**src/rtl/hdlc_pkg.sv**
```systemverilog
// Shared types and defaults for the HDLC receive path.
package hdlc_pkg;

  typedef enum logic [1:0] {
    IDLE,
    RECEIVING,
    READY
  } rx_buf_state_t;

  localparam logic [7:0] FLAG          = 8'h7E;
  localparam int         BUF_DEPTH_DEF = 128;
  localparam int         FCS_BYTES_DEF = 2;

endpackage

```
**src/rtl/hdlc_rx_buf_mem.sv**
```systemverilog
// Byte-wide frame memory: one synchronous write port and one registered read port.
// The read register holds its value between reads and clears on reset.
module hdlc_rx_buf_mem #(
  parameter int DEPTH  = 128,
  parameter int ADDR_W = 7
) (
  input  logic              clk,
  input  logic              rst,
  input  logic              wr_en,
  input  logic [ADDR_W-1:0] wr_addr,
  input  logic [7:0]        wr_data,
  input  logic              rd_en,
  input  logic [ADDR_W-1:0] rd_addr,
  output logic [7:0]        rd_data
);

  logic [7:0] mem [DEPTH];

  always_ff @(posedge clk) begin
    if (wr_en) mem[wr_addr] <= wr_data;
  end

  always_ff @(posedge clk) begin
    if (rst)        rd_data <= '0;
    else if (rd_en) rd_data <= mem[rd_addr];
  end

endmodule

```
**src/rtl/hdlc_rx_frame_buffer.sv**
```systemverilog
// Single-frame receive buffer behind the HDLC Rx channel: captures de-stuffed bytes,
// strips the FCS from the reported size, flags abort/error/overflow/lost frames.
module hdlc_rx_frame_buffer
  import hdlc_pkg::*;
#(
  parameter int BUF_DEPTH = BUF_DEPTH_DEF,
  parameter int ADDR_W    = $clog2(BUF_DEPTH),
  parameter int FCS_BYTES = FCS_BYTES_DEF
) (
  input  logic              Clk,
  input  logic              Rst,
  input  logic [7:0]        Rx_Data,
  input  logic              Rx_WrBuff,
  input  logic              Rx_ValidFrame,
  input  logic              Rx_EoF,
  input  logic              Rx_AbortSignal,
  input  logic              Rx_FCSerr,
  input  logic              Rx_RdBuff,
  input  logic              Rx_Drop,
  output logic [7:0]        Rx_DataOut,
  output logic              Rx_Ready,
  output logic [ADDR_W:0]   Rx_FrameSize,
  output logic              Rx_Overflow,
  output logic              Rx_FrameError,
  output logic              Rx_AbortFlag,
  output logic              Rx_FrameLost
);

  localparam logic [ADDR_W:0] DEPTH_C = (ADDR_W+1)'(BUF_DEPTH);
  localparam logic [ADDR_W:0] FCS_C   = (ADDR_W+1)'(FCS_BYTES);

  rx_buf_state_t     state, state_nxt;
  logic [ADDR_W-1:0] wptr, rptr, wr_addr;
  logic [ADDR_W:0]   cnt, size, cnt_inc;
  logic              ovf, ovf_inc, valid_d;
  logic              wr_en, rd_en, wr_space, runt, last_rd, start;

  // Byte count saturates at the buffer depth; excess bytes only raise overflow.
  function automatic logic [ADDR_W:0] sat_inc(input logic [ADDR_W:0] v, input logic en);
    return (en && v < DEPTH_C) ? v + 1'b1 : v;
  endfunction

  always_comb begin
    wr_space  = cnt < DEPTH_C;
    cnt_inc   = sat_inc(cnt, Rx_WrBuff);
    ovf_inc   = ovf | (Rx_WrBuff & ~wr_space);
    runt      = (cnt_inc <= FCS_C) & ~ovf_inc;
    last_rd   = ({1'b0, rptr} == size - 1'b1);
    start     = Rx_WrBuff & Rx_ValidFrame;
    state_nxt = state;
    wr_en     = 1'b0;
    wr_addr   = wptr;
    rd_en     = 1'b0;
    unique case (state)
      IDLE: begin
        if (start) begin
          state_nxt = RECEIVING;
          wr_en     = 1'b1;
          wr_addr   = '0;
        end
      end
      RECEIVING: begin
        wr_en = Rx_WrBuff & wr_space;
        if (Rx_AbortSignal)  state_nxt = IDLE;
        else if (Rx_EoF)     state_nxt = (Rx_FCSerr || runt) ? IDLE : READY;
      end
      READY: begin
        if (Rx_Drop) begin
          state_nxt = IDLE;
        end else if (Rx_RdBuff) begin
          rd_en = 1'b1;
          if (last_rd) state_nxt = IDLE;
        end
      end
      default: state_nxt = IDLE;
    endcase
  end

  always_ff @(posedge Clk) begin
    if (Rst) begin
      state         <= IDLE;
      wptr          <= '0;
      rptr          <= '0;
      cnt           <= '0;
      size          <= '0;
      ovf           <= 1'b0;
      valid_d       <= 1'b0;
      Rx_FrameError <= 1'b0;
      Rx_AbortFlag  <= 1'b0;
      Rx_FrameLost  <= 1'b0;
    end else begin
      state         <= state_nxt;
      valid_d       <= Rx_ValidFrame;
      Rx_FrameError <= 1'b0;
      Rx_AbortFlag  <= 1'b0;
      Rx_FrameLost  <= 1'b0;
      unique case (state)
        IDLE: begin
          if (start) begin
            wptr <= ADDR_W'(1);
            cnt  <= (ADDR_W+1)'(1);
            ovf  <= 1'b0;
          end
        end
        RECEIVING: begin
          if (wr_en) wptr <= wptr + 1'b1;
          cnt <= cnt_inc;
          ovf <= ovf_inc;
          if (Rx_AbortSignal) begin
            Rx_AbortFlag <= 1'b1;
            ovf          <= 1'b0;
            wptr         <= '0;
            cnt          <= '0;
          end else if (Rx_EoF) begin
            wptr <= '0;
            cnt  <= '0;
            if (Rx_FCSerr || runt) Rx_FrameError <= 1'b1;
            else                   size <= ovf_inc ? DEPTH_C : cnt_inc - FCS_C;
          end
        end
        READY: begin
          // Only the first cycle of a new frame reports it as lost.
          Rx_FrameLost <= Rx_ValidFrame & ~valid_d;
          if (Rx_Drop) begin
            size <= '0;
            ovf  <= 1'b0;
            rptr <= '0;
          end else if (Rx_RdBuff) begin
            if (last_rd) begin
              rptr <= '0;
              size <= '0;
            end else begin
              rptr <= rptr + 1'b1;
            end
          end
        end
        default: ;
      endcase
    end
  end

  assign Rx_Ready     = (state == READY);
  assign Rx_FrameSize = size;
  assign Rx_Overflow  = ovf;

  hdlc_rx_buf_mem #(
    .DEPTH  (BUF_DEPTH),
    .ADDR_W (ADDR_W)
  ) u_mem (
    .clk     (Clk),
    .rst     (Rst),
    .wr_en   (wr_en),
    .wr_addr (wr_addr),
    .wr_data (Rx_Data),
    .rd_en   (rd_en),
    .rd_addr (rptr),
    .rd_data (Rx_DataOut)
  );

endmodule

```
**config.mk**
```make
export PLATFORM = asap7
export DESIGN_NAME = hdlc_rx_frame_buffer
export DESIGN_NICKNAME = d
export VERILOG_FILES = /design/src/rtl/hdlc_pkg.sv /design/src/rtl/hdlc_rx_buf_mem.sv /design/src/rtl/hdlc_rx_frame_buffer.sv
export SDC_FILE = /design/constraint.sdc
export NUM_CORES = 1
export LEC_CHECK = 0
export BUFFER_PORTS_ARGS = -buffer_cell BUFx3_ASAP7_75t_R
export CAP_MARGIN = 40
export CORE_ASPECT_RATIO = 1.4
export CORE_UTILIZATION = 30
export CORNER = TC
export CTS_BUF_LIST = BUFx16f_ASAP7_75t_R
export DETAILED_ROUTE_END_ITERATION = 6
export GPL_ROUTABILITY_DRIVEN = 0
export PLACE_DENSITY_LB_ADDON = 0.15
export SYNTH_ARGS = -nofsm -noshare
export SYNTH_HDL_FRONTEND = slang
export SYNTH_SLANG_ARGS = --single-unit
```
**constraint.sdc**
```tcl
# times in ps, capacitances in fF
create_clock -name Clk -period 604 [get_ports Clk]
set_input_delay 90.6 -clock Clk [delete_from_list [all_inputs] [get_ports Clk]]
set_output_delay 90.6 -clock Clk [all_outputs]
set_load 5 [all_outputs]
```
Word-level counts from Yosys, hierarchy flattened
Memory sizes are Yosys's and may differ from the RTL's. A register that Yosys moved wholly into a read port is not among the register bits. Index checks and enable logic that the tools add are counted.

Add/sub/neg operators: 5. Magnitude comparators: 2. Eq/ne operators: 12. Mux-type cells: 44. Bitwise logic cells: 12. Reduce and logical (&&, ||, !) cells: 16.

Operators by type and width (number): $mux W8 (11); $mux W7 (9); $pmux W8 S2 (2); $add A7 B1 Y7 const B (2); $mux W2 (7); $pmux W7 S2 (1); $mux W1 (11); $ne A2 B2 Y1 const B (5); $add A8 B1 Y8 const B (1); $eq A7 B8 Y1 (1); $le A8 B2 Y1 const B (1); $lt A8 B8 Y1 const B (1); $sub A8 B1 Y8 const B (1); $sub A8 B2 Y8 const B (1); $ne A3 B3 Y1 const B (2); $not A1 Y1 (6); $pmux W2 S3 (1); $reduce_and A3 Y1 (2); $reduce_and A6 Y1 (1); $reduce_bool A2 Y1 (3); $and A1 B1 Y1 (5); $ne A4 B3 Y1 const B (1); $reduce_and A2 Y1 (2); $reduce_and A4 Y1 (1); other kinds (12) (13).

Bits in registers: 37. RAM bits: 1024. Bits of input ports: 17. Output and inout port bits: 21. Word-level logic and storage cells: 102. Memories kept: 1.

Memories: u_mem.mem (depth 128, width 8, rd ports 1, clocked after memory_dff 1, wr ports 1, RTL line hdlc_rx_buf_mem.sv:17) `logic [7:0] mem [DEPTH];`.

Logic depth before layout (Yosys ltp)
Gate-level depths: netlist of run 1.

Depth after elaboration: 11. Mapped depth: 11. Depth with buffers taken out: 9.

Modules after synthesis
From an unflattened synthesis of run 1, not the netlist that was laid out.

Cell total of the unflattened synthesis: 5673. Area total of the unflattened synthesis: 728.300 um^2.

Modules (own cells, without submodules): hdlc_rx_buf_mem (instances 1, cells an instance 5391, area each 694.052 um^2, seq. area each 300.931 um^2); hdlc_rx_frame_buffer (instances 1, cells an instance 282, area each 34.248 um^2, seq. area each 10.789 um^2).

Worst setup path after synthesis of run 1
Ideal clock, no wire load.

Kind: in2reg. Start point: input port Rx_WrBuff. End point: memory u_mem.mem[88][0]. Setup time: 18.0 ps. Arrival time: 347.3 ps. Data required time: 586.0 ps. Setup slack: 238.7 ps. Stages: 9. Path buffers: 3. Cell sequence: NAND2x2 > INVx1 > AND2x2 > AO21x1 > BUFx3 > BUFx4f > NAND2x1 > BUFx3 > OA21x2.

Cells in the longest elaborated chain, start to end: 5. Elaborated cells on any way between the ends: 8. Classes of those cells: mux (6); bitwise (2).

Ends and longest elaborated chain: start, declared (RTL line hdlc_rx_frame_buffer.sv:13) `input logic Rx_WrBuff,`; $and A1 B1 Y1 (RTL line hdlc_rx_frame_buffer.sv:49) `start = Rx_WrBuff & Rx_ValidFrame;`; $mux W1 (RTL line hdlc_rx_frame_buffer.sv:56) `if (start) begin`; $pmux W1 S2 (RTL line hdlc_rx_frame_buffer.sv:54) `unique case (state)`; $mux W1 (RTL line hdlc_rx_buf_mem.sv:20) `if (wr_en) mem[wr_addr] <= wr_data;`; $mux W1 (not written as such) (RTL line hdlc_rx_buf_mem.sv:20); end, declared (RTL line hdlc_rx_buf_mem.sv:17).

Parallel ways exist; a longest one is shown, timed or not.

==> impl_summary.log, run 1 <==
[metrics] via density per instance: 8.30
[metrics] fmax: 1.97 GHz
[metrics] initial cell density of the core: 0.301
[metrics] Buffers & Inverters on Critical Path: 1
[metrics] critical path startpoint: rptr[1]
[metrics] commonest cells after routing, fill and taps aside: 1064 x DFFHQNx1_ASAP7_75t_R, 1051 x NAND2x1_ASAP7_75t_R, 689 x AO21x1_ASAP7_75t_R
[metrics] number of levels in the clock H-tree: 2
[metrics] Synth top area share: 0.425
[metrics] standard-cell rows: 216
[metrics] register area share after synthesis: 0.425
[metrics] GRT Resource Usage Total: 0.0939
[metrics] outcome: finished clean
[metrics] hold depth: 3
[metrics] setup TNS: 0 ps
[metrics] grt total ovfl: 0
[metrics] commonest non-fill, non-tap cell in the layout: DFFHQNx1_ASAP7_75t_R
[metrics] cell breakdown of the critical path: BUFx10 -> OA211x2 -> OR3x1 -> OA211x2 -> OR3x1 -> AND3x1 -> AND4x1 -> OR3x1
[metrics] cts bufs inserted: 55
[metrics] number of port buffers: 37
[metrics] Die Y-Extent: 60.5 um
[metrics] power density cells: 4930 nW/um^2
[metrics] warnings from Yosys: 1
[metrics] gate family responsible for the most delay along the worst path: simple AND/OR/NAND/NOR gates
[metrics] number of global-route vias before repair: 44.7k
[metrics] Root Buffer Master: BUFx16f_ASAP7_75t_R
[metrics] critical path class: register to register
[metrics] Worst Skew: 13.4 ps
[metrics] number of maximum-capacitance violations: 0
[metrics] number of iterations in the first detailed-routing pass: 4
[metrics] launch point of the worst reg-to-reg path: rptr[1]
[metrics] Critical-path top delay cell: DFFHQNx3_ASAP7_75t_R
[metrics] Final nets: 5645
[metrics] worst r2r path cells: 8
[metrics] Syn Std Cell Area: 733 um^2
[metrics] antenna cells: 0
[metrics] Syn-to-layout area delta: 2.50%
[metrics] CP Max Fanout: 90
[metrics] unrepaired setup endpoints after global routing: false
[metrics] count of final setup violators: 0
[metrics] share of the clock period used by the worst path after layout: 0.841
[metrics] buffer depth of the longest clock path: 3
[metrics] number of primary I/O pins: 38
[metrics] count of nets left with antenna violations after detail routing: 0
[metrics] dominant cells by area after synthesis: DFFHQNx1_ASAP7_75t_R 42%, NAND2x1_ASAP7_75t_R 13%, AO21x1_ASAP7_75t_R 8.2%
[metrics] Hold Path Class: input port to register
[metrics] Worst IR Drop VDD: 3.17 mV
[metrics] post-placement cell count: 6109
[metrics] clock-pin slew on the worst setup and hold paths: 18 ps
[metrics] ratio of cells with drive above 1 in the final layout: 0.244
[metrics] dominant cell type by area after synthesis: DFFHQNx1_ASAP7_75t_R
[metrics] first-pass GRT wire length: 30100 um
[metrics] cell leakage power: 794 nW
[metrics] pre-CTS worst setup slack: 94.4 ps
[metrics] slew at the pin closest to its max-slew limit: 242 ps
[metrics] initial drt markers: 1103
[metrics] quantity of gates resized following cts: 0
[metrics] endpoint kind of the worst setup timing path: register
[metrics] area of the die: 2650 um^2
[metrics] worst setup slack after layout: 96.0 ps
[metrics] cell seen most often among critical-path stages: OR3x1_ASAP7_75t_R
[metrics] Synth Instances: 5894
[metrics] relative slew slack: 0.242
[metrics] DRC violations left: 0
[metrics] HPWL Detailed: 13400 um
[metrics] total area of sequential cells: 312 um^2
[metrics] total nets after synthesis: 5911
[metrics] r2r setup slk: 96 ps
[metrics] CTS tree: built
[metrics] post-synthesis sequential element count: 1069
[metrics] Critical Path Max Stage Delay: 102 ps
[metrics] post-route minimum period: 508 ps
[metrics] mean instance size in the synthesized netlist: 0.124 um^2
[metrics] area of the multi-input gates: 358 um^2
[metrics] DR vias: 51.6k
[metrics] number of max-slew violations in the final report: 0
[metrics] Hold Startpoint: Rx_Drop
[metrics] hold slack: 33.2 ps
[metrics] Avg WL per Cell: 3.45 um
[metrics] core area: 2430 um^2
[metrics] total number of clock tree sinks: 1069
[metrics] number of post-CTS setup repair buffers: 0
[metrics] final count of hold timing violations: 0
[metrics] depth of the critical timing path with buffers and inverters included: 8
[metrics] Layout fillers: 11.2k
[metrics] number of standard cells in the layout, taps in and fillers out: 6214
[metrics] crit path DAT: 596 ps
[metrics] number of different library cells in the post-synthesis netlist: 40
[metrics] startpoint kind of the worst setup timing path: register
[metrics] die span in x: 43.8 um
[metrics] maximum number of pins on one net before global-route repair: 98
[metrics] worst-skew pair later-pin latency: 95 ps
[metrics] Req. time, crit path: 692 ps
[metrics] total wirelength of the detailed-routed design: 21400 um
## synth_stat cells
cell and n:
AOI21x1_ASAP7_75t_R 9, BUFx2_ASAP7_75t_R 433, BUFx3_ASAP7_75t_R 69, INVx1_ASAP7_75t_R 548, XOR2x2_ASAP7_75t_R 2, OAI22x1_ASAP7_75t_R 3, OA21x2_ASAP7_75t_R 489, BUFx4f_ASAP7_75t_R 7
AND4x1_ASAP7_75t_R 15, OA211x2_ASAP7_75t_R 501, OR2x2_ASAP7_75t_R 12, NOR2x1_ASAP7_75t_R 218, AO33x2_ASAP7_75t_R 9, AO21x1_ASAP7_75t_R 690, OR4x1_ASAP7_75t_R 36, DFFHQNx1_ASAP7_75t_R 1069
INVx2_ASAP7_75t_R 2, INVx4_ASAP7_75t_R 2, NOR3x1_ASAP7_75t_R 1, AO32x1_ASAP7_75t_R 6, AND4x2_ASAP7_75t_R 1, NAND2x2_ASAP7_75t_R 7, XNOR2x2_ASAP7_75t_R 10, AND2x4_ASAP7_75t_R 10
BUFx6f_ASAP7_75t_R 9, NOR2x2_ASAP7_75t_R 1, AND3x1_ASAP7_75t_R 461, AO22x1_ASAP7_75t_R 1, AND5x1_ASAP7_75t_R 7, OA22x2_ASAP7_75t_R 1, OR3x1_ASAP7_75t_R 90, OA33x2_ASAP7_75t_R 7
OAI21x1_ASAP7_75t_R 7, AO221x1_ASAP7_75t_R 6, OA222x2_ASAP7_75t_R 1, AND2x2_ASAP7_75t_R 38, AOI211x1_ASAP7_75t_R 4, BUFx12f_ASAP7_75t_R 1, OR5x1_ASAP7_75t_R 60, NAND2x1_ASAP7_75t_R 1051
## routing by layer
layer | part of all wire | vias up | track usage | routed length [um]
M1 | - | 19300 | - | -
M2 | 0.41 | 30200 | 0.219 | 8750
M3 | 0.52 | 1980 | 0.209 | 11300
M4 | 0.050 | 150 | 0.0109 | 1070
M5 | 0.017 | 0 | 0.0127 | 364
M6 | 0 | 0 | 0 | 0
M7 | 0 | - | 0 | 0
## layout make-up
type	count	area share
inverters	552	0.0324
multi-input cells	3754	0.476
flip-flops and latches	1069	0.415
clock buffers	59	0.0252
well taps	541	0.0210
repair buffers	196	0.0272
clock inverters	43	0.00386
## registers in the layout (all words and copies together) (netlist names)
name	count
Rx_Overflow	1
cnt	8
Rx_FrameSize	8
u_mem.mem	1024
Rx_FrameLost	1
u_mem.rd_data	8
valid_d	1
state	2
rptr	7
Rx_FrameError	1
wptr	7
Rx_AbortFlag	1
## timing repair
action / CTS / global route
endpoints found under the setup margin: 0 / 0
hold endpoints to repair: 3 / 0
hold buffers: 3 / 0
## cells by family after synthesis
family,after synthesis,share of synthesized area
AND/OR/NAND/NOR,2008,0.245
AO/OA/AOI/OAI,1734,0.240
buffers and inverters,1071,0.0876
flip-flops,1069,0.425
XOR/XNOR,12,0.00262
## worst min-delay path: stages
cell and delay [ps]:
BUFx3_ASAP7_75t_R 17, OA33x2_ASAP7_75t_R 22, NOR2x1_ASAP7_75t_R 8
## stage by stage
stage	utilization	total power [mW]	cell area, um^2
floorplan	-	2.29	733
global placement	0.300	2.32	729
detailed placement	0.300	2.32	730
CTS	0.309	3.73	752
global route	0.309	3.78	752
finish	0.309	3.71	752
## worst paths after layout
kind,end
hold / removal,state[1]
setup reg to reg,u_mem.rd_data[7]
hold reg to reg,Rx_FrameLost
setup / recovery,u_mem.rd_data[7]
## report_power, final
group / total (mW) / internal (mW) / switching (mW)
sequential: 2.12 / 2.11 / 0.0101
combinational: 0.120 / 0.0426 / 0.0770
clock: 1.47 / 0.693 / 0.774
Power figures use the tool's default switching activity.
==> inputs of run 2 (changes only) <==
Settings changed: ABC_AREA set to 1.
Clock period 604 ps to 490 ps, I/O delays scaled along.
==> impl_summary.log, run 2 <==
[metrics] Layout fillers: 11.5k
[metrics] final count of hold timing violations: 0
[metrics] Root Buffer Master: BUFx16f_ASAP7_75t_R
[metrics] design internal power: 3.50 mW
[metrics] dominant cells by area after synthesis: DFFHQNx1_ASAP7_75t_R 41%, AO21x1_ASAP7_75t_R 13%, NOR2x1_ASAP7_75t_R 9.4%
[metrics] cell leakage power: 795 nW
[metrics] startpoint kind of the worst setup timing path: register
[metrics] pre-CTS worst setup slack: 45.1 ps
[metrics] dominant cell type by area after synthesis: DFFHQNx1_ASAP7_75t_R
[metrics] initial drt markers: 774
[metrics] most frequent cells after synthesis: 1145 x AO21x1_ASAP7_75t_R, 1069 x DFFHQNx1_ASAP7_75t_R, 814 x NOR2x1_ASAP7_75t_R, 546 x INVx1_ASAP7_75t_R, 511 x NAND2x1_ASAP7_75t_R
[metrics] cts bufs inserted: 56
[metrics] area of the die: 2740 um^2
[metrics] Buffers & Inverters on Critical Path: 2
[metrics] quantity of gates resized following cts: 0
[metrics] flip-flop count of the largest register after layout: 1024
[metrics] share of async-settable or async-resettable flops after synthesis: 0
[metrics] commonest non-fill, non-tap cell in the layout: AO21x1_ASAP7_75t_R
[metrics] setup TNS: 0 ps
[metrics] antenna cells: 0
[metrics] Die Y-Extent: 61.5 um
[metrics] placed cell area: 758 um^2
[metrics] number of maximum-capacitance violations: 0
[metrics] Worst Skew: 14.3 ps
[metrics] power share of the clock group: 0.391
[metrics] Avg WL per Cell: 3.50 um
[metrics] share of the clock period used by the worst path after layout: 0.958
[metrics] Combinational Power Share: 0.041
[metrics] count of nets left with antenna violations after detail routing: 0
[metrics] standard-cell rows: 220
[metrics] CTS tree: built
[metrics] number of post-CTS setup repair buffers: 0
[metrics] number of different library cells in the post-synthesis netlist: 44
[metrics] CP Max Fanout: 55
[metrics] first-pass GRT wire length: 30500 um
[metrics] initial cell density of the core: 0.301
[metrics] crit path DAT: 546 ps
[metrics] unrepaired setup endpoints after global routing: false
[metrics] HPWL Detailed: 13800 um
[metrics] number of levels in the clock H-tree: 2
[metrics] die span in x: 44.5 um
[metrics] DR vias: 50.8k
[metrics] ratio of cells with drive above 1 in the final layout: 0.167
[metrics] net switching power: 1.09 mW
[metrics] worst setup slack after layout: 20.6 ps
[metrics] worst-skew pair later-pin latency: 97 ps
[metrics] Synth Instances: 5925
[metrics] GRT Resource Usage Total: 0.0932
[metrics] fmax: 2.13 GHz
[metrics] cell seen most often among critical-path stages: AOI21x1_ASAP7_75t_R
[metrics] cell breakdown of the critical path: BUFx6f -> BUFx6f -> AO21x1 -> AO21x1 -> AOI21x1 -> NOR2x1 -> AOI21x1 -> AOI21x1 -> AOI21x1 -> AOI21x1 -> AOI21x1
[metrics] total number of clock tree sinks: 1069
[metrics] count of final setup violators: 0
[metrics] Critical-path top delay cell: DFFHQNx3_ASAP7_75t_R
[metrics] slew at the pin closest to its max-slew limit: 271 ps
[metrics] gate family responsible for the most delay along the worst path: compound AO/OA/AOI/OAI gates
[metrics] Critical Path Max Stage Delay: 76 ps
[metrics] commonest cells after routing, fill and taps aside: 1145 x AO21x1_ASAP7_75t_R, 1064 x DFFHQNx1_ASAP7_75t_R, 814 x NOR2x1_ASAP7_75t_R
[metrics] number of iterations in the first detailed-routing pass: 4
[metrics] post-route minimum period: 469 ps
[metrics] power density cells: 5880 nW/um^2
[metrics] Syn Std Cell Area: 760 um^2
[metrics] outcome: finished clean
[metrics] critical path class: register to register
[metrics] number of primary I/O pins: 38
[metrics] top_reg_cell synth: DFFHQNx1_ASAP7_75t_R
[metrics] endpoint kind of the worst setup timing path: register
[metrics] Syn-to-layout area delta: 2.77%
[metrics] mean instance size in the synthesized netlist: 0.128 um^2
[metrics] Post-Layout Inst Area: 781 um^2
[metrics] maximum number of pins on one net before global-route repair: 92
[metrics] Core Util, Final: 0.309
[metrics] clock-pin slew on the worst setup and hold paths: 19 ps
[metrics] most numerous cell in the Yosys netlist: AO21x1_ASAP7_75t_R
[metrics] number of max-slew violations in the final report: 0
[metrics] relative slew slack: 0.153
[metrics] post-synthesis sequential element count: 1069
[metrics] register area share after synthesis: 0.410
[metrics] Synth top area share: 0.410
[metrics] Worst IR Drop VDD: 4.96 mV
[metrics] total wirelength of the detailed-routed design: 22000 um
[metrics] core area: 2520 um^2
[metrics] via density per instance: 8.07
[metrics] Top reg by flops: u_mem.mem
[metrics] hold slack: 24.7 ps
[metrics] grt total ovfl: 0
[metrics] Hold Path Class: input port to register
[metrics] warnings from Yosys: 1
[metrics] Reg power frac: 0.568
[metrics] number of global-route vias before repair: 43.3k
[metrics] total nets after synthesis: 5942
[metrics] Final nets: 5722
[metrics] Req. time, crit path: 567 ps
[metrics] DRC violations left: 0
[metrics] switching share of power: 0.237
[metrics] number of port buffers: 37
[metrics] buffer depth of the longest clock path: 3
[run 2: path summary, 6_finish.rpt]
kind	end	start	slack [ps]	cells after the start
worst max-delay path	u_mem.rd_data[7]	rptr[0]	21	11
worst min-delay path	Rx_FrameSize[2]	Rst	25	2
worst max register to register	u_mem.rd_data[7]	rptr[0]	21	11
worst min register to register	Rx_FrameLost	valid_d	51	1
[run 2: final cells by class]
type | instances | area [um^2] | share of cell area
clock buffers | 59 | 18.9 | 0.0242
clock inverters | 37 | 2.39 | 0.00306
inverters | 566 | 25.5 | 0.0326
multi-input cells | 3827 | 384 | 0.492
flip-flops and latches | 1069 | 312 | 0.399
well taps | 551 | 16.1 | 0.0206
repair buffers | 185 | 21.5 | 0.0276
[run 2: logic make-up (layout without fill, tap and decap cells)]
logic type / Yosys count / count (layout) / share of synthesized area
compound gates: 2205 / 2205 / 0.304
simple gates: 1604 / 1604 / 0.199
flops: 1069 / 1069 / 0.410
buf+inv: 1029 / 847 / 0.0835
xor+xnor: 18 / 18 / 0.00380
[run 2: per-layer routing]
layer  routed length, um  track usage  up-vias  share of wire
M5                   236      0.00892        0          0.011
M4                   954       0.0100      125          0.043
M3                 11500        0.208     1758           0.52
M7                     0            0        -              0
M6                     0            0        0              0
M1                     -            -    19100              -
M2                  9350        0.221    29900           0.42
[run 2: repair_timing]
action	CTS	global route
endpoints found under the hold margin	10	0
endpoints found under the setup margin	0	1
hold buffers	6	0
[run 2: through the flow]
step	power, mW	std cells
floorplan	2.84	5925
global placement	2.89	6190
detailed placement	2.89	6190
CTS	4.63	6292
global route	4.69	6294
finish	4.59	6294
[run 2: power by group through the flow]
stage,clock network [mW],logic (mW),registers [mW]
final,1.80,0.189,2.61
after CTS,1.82,0.189,2.61
after global routing,1.90,0.198,2.60
after detailed placement,0,0.188,2.70
after floorplan,0,0.144,2.70
after global placement,0,0.188,2.70
==> inputs of run 3 (changes only) <==
Settings changed: CORE_UTILIZATION 30 to 45.
==> impl_summary.log, run 3 (synthesized netlist as in run 2, its figures left out) <==
[metrics] Critical-path top delay cell: DFFHQNx3_ASAP7_75t_R
[metrics] worst-skew pair later-pin latency: 97 ps
[metrics] number of primary I/O pins: 38
[metrics] r2r setup slk: 37 ps
[metrics] die span in x: 36.7 um
[metrics] launch point of the worst reg-to-reg path: rptr[0]
[metrics] unrepaired setup endpoints after global routing: false
[metrics] hold slack: 13.4 ps
[metrics] post-placement cell count: 6072
[metrics] commonest non-fill, non-tap cell in the layout: AO21x1_ASAP7_75t_R
[metrics] number of maximum-capacitance violations: 0
[metrics] cts bufs inserted: 54
[metrics] standard-cell rows: 179
[metrics] number of post-CTS setup repair buffers: 0
[metrics] Avg WL per Cell: 3.10 um
[metrics] power density cells: 6040 nW/um^2
[metrics] via density per instance: 8.19
[metrics] Top reg by flops: u_mem.mem
[metrics] total wirelength of the detailed-routed design: 19200 um
[metrics] CTS tree: built
[metrics] first-pass GRT wire length: 27400 um
[metrics] setup TNS: 0 ps
[metrics] HPWL Detailed: 12000 um
[metrics] grt total ovfl: 0
[metrics] post-route minimum period: 453 ps
[metrics] final count of hold timing violations: 0
[metrics] relative slew slack: 0.352
[metrics] DRC violations left: 0
[metrics] fmax: 2.21 GHz
[metrics] terminus of the critical flop-to-flop path: u_mem.rd_data[2]
[metrics] count of nets left with antenna violations after detail routing: 0
[metrics] number of global-route vias before repair: 43.1k
[metrics] worst setup slack after layout: 36.6 ps
[metrics] area of the die: 1860 um^2
[metrics] Setup crit end: u_mem.rd_data[2]
[metrics] startpoint kind of the worst setup timing path: register
[metrics] Layout fillers: 8356
[metrics] GRT Resource Usage Total: 0.120
[metrics] clock-pin slew on the worst setup and hold paths: 32 ps
[metrics] pre-CTS worst setup slack: 60.2 ps
[metrics] endpoint kind of the worst setup timing path: register
[metrics] core area: 1680 um^2
[metrics] number of iterations in the first detailed-routing pass: 4
[metrics] Hold Path Class: input port to register
[metrics] number of max-slew violations in the final report: 0
[metrics] CP Max Fanout: 62
[metrics] flip-flop count of the largest register after layout: 1024
[metrics] Die Y-Extent: 50.6 um
[metrics] quantity of hold-fixing buffers added after cts: 4
[metrics] total number of clock tree sinks: 1069
[metrics] Root Buffer Master: BUFx16f_ASAP7_75t_R
[metrics] DR vias: 50.6k
[metrics] slew at the pin closest to its max-slew limit: 207 ps
[metrics] outcome: finished clean
[metrics] Syn-to-layout area delta: 2.43%
[metrics] cell breakdown of the critical path: INVx4 -> NOR2x1 -> BUFx10 -> AOI221x1 -> AOI221x1 -> OAI21x1 -> AOI21x1 -> OAI21x1 -> AOI21x1
[metrics] initial cell density of the core: 0.453
[metrics] critical path class: register to register
[metrics] Req. time, crit path: 573 ps
[metrics] buffer depth of the longest clock path: 3
[metrics] Final nets: 5701
[metrics] worst r2r path cells: 9
[metrics] quantity of gates resized following cts: 0
[metrics] Worst Skew: 16.2 ps
[metrics] Critical Path Max Stage Delay: 90 ps
[metrics] antenna cells: 0
[metrics] cell leakage power: 796 nW
[metrics] share of the clock period used by the worst path after layout: 0.925
[metrics] count of final setup violators: 0
[metrics] Pwr Total: 4.70 mW
[metrics] initial drt markers: 878
[metrics] number of levels in the clock H-tree: 2
[metrics] commonest cells after routing, fill and taps aside: 1145 x AO21x1_ASAP7_75t_R, 1064 x DFFHQNx1_ASAP7_75t_R, 814 x NOR2x1_ASAP7_75t_R
[metrics] critical path startpoint: rptr[0]
[metrics] ratio of cells with drive above 1 in the final layout: 0.167
[metrics] Worst IR Drop VDD: 3.99 mV
[metrics] maximum number of pins on one net before global-route repair: 103
[metrics] crit path DAT: 536 ps
[metrics] number of port buffers: 37
[metrics] number of standard cells in the layout, taps in and fillers out: 6177
[run 3: worst min-delay path by stage]
stage,start,to,slack (ps),cells past startpoint
floorplan,valid_d,Rx_FrameLost,50,1
global placement,valid_d,Rx_FrameLost,55,1
detailed placement,valid_d,Rx_FrameLost,55,1
CTS,Rx_ValidFrame,valid_d,5,3
global route,Rx_AbortSignal,Rx_AbortFlag,10,3
finish,Rx_ValidFrame,valid_d,13,3
[run 3: cell type report]
cell class | count | area [um^2] | area share
clock buffers | 67 | 21.5 | 0.0276
clock inverters | 34 | 2.42 | 0.00311
inverters | 566 | 25.5 | 0.0327
multi-input cells | 3827 | 384 | 0.494
flip-flops and latches | 1069 | 312 | 0.401
well taps | 448 | 13.1 | 0.0168
repair buffers | 166 | 19.4 | 0.0249
[run 3: worst max-delay path, delay by kind of cell, from the launching register on]
| kind | cells | cell delay, ps |
|---|---|---|
| flip-flops | 1 | 90 |
| buffers and inverters | 2 | 80 |
| AO/OA/AOI/OAI | 6 | 177 |
| AND/OR/NAND/NOR | 1 | 35 |
[run 3: power by group]
group / leakage (nW) / internal (mW) / switching [mW]
clock: 36.4 / 0.959 / 0.948
combinational: 529 / 0.0544 / 0.131
sequential: 230 / 2.59 / 0.0107
total: 796 / 3.61 / 1.09
[run 3: metrics by stage]
stage / cell area [um^2] / util
final: 778 / 0.464
after CTS: 778 / 0.464
after detailed placement: 754 / 0.450
after floorplan: 760 / -
after global placement: 753 / 0.449
after global routing: 778 / 0.464
[run 3: routing by layer]
metal,track usage,wire length (um),vias to the layer above
M2,0.284,7620,29200
M7,0,0,-
M3,0.265,9920,2210
M5,0.0120,227,2
M6,0,3,0
M1,-,-,19000
M4,0.0173,1390,147
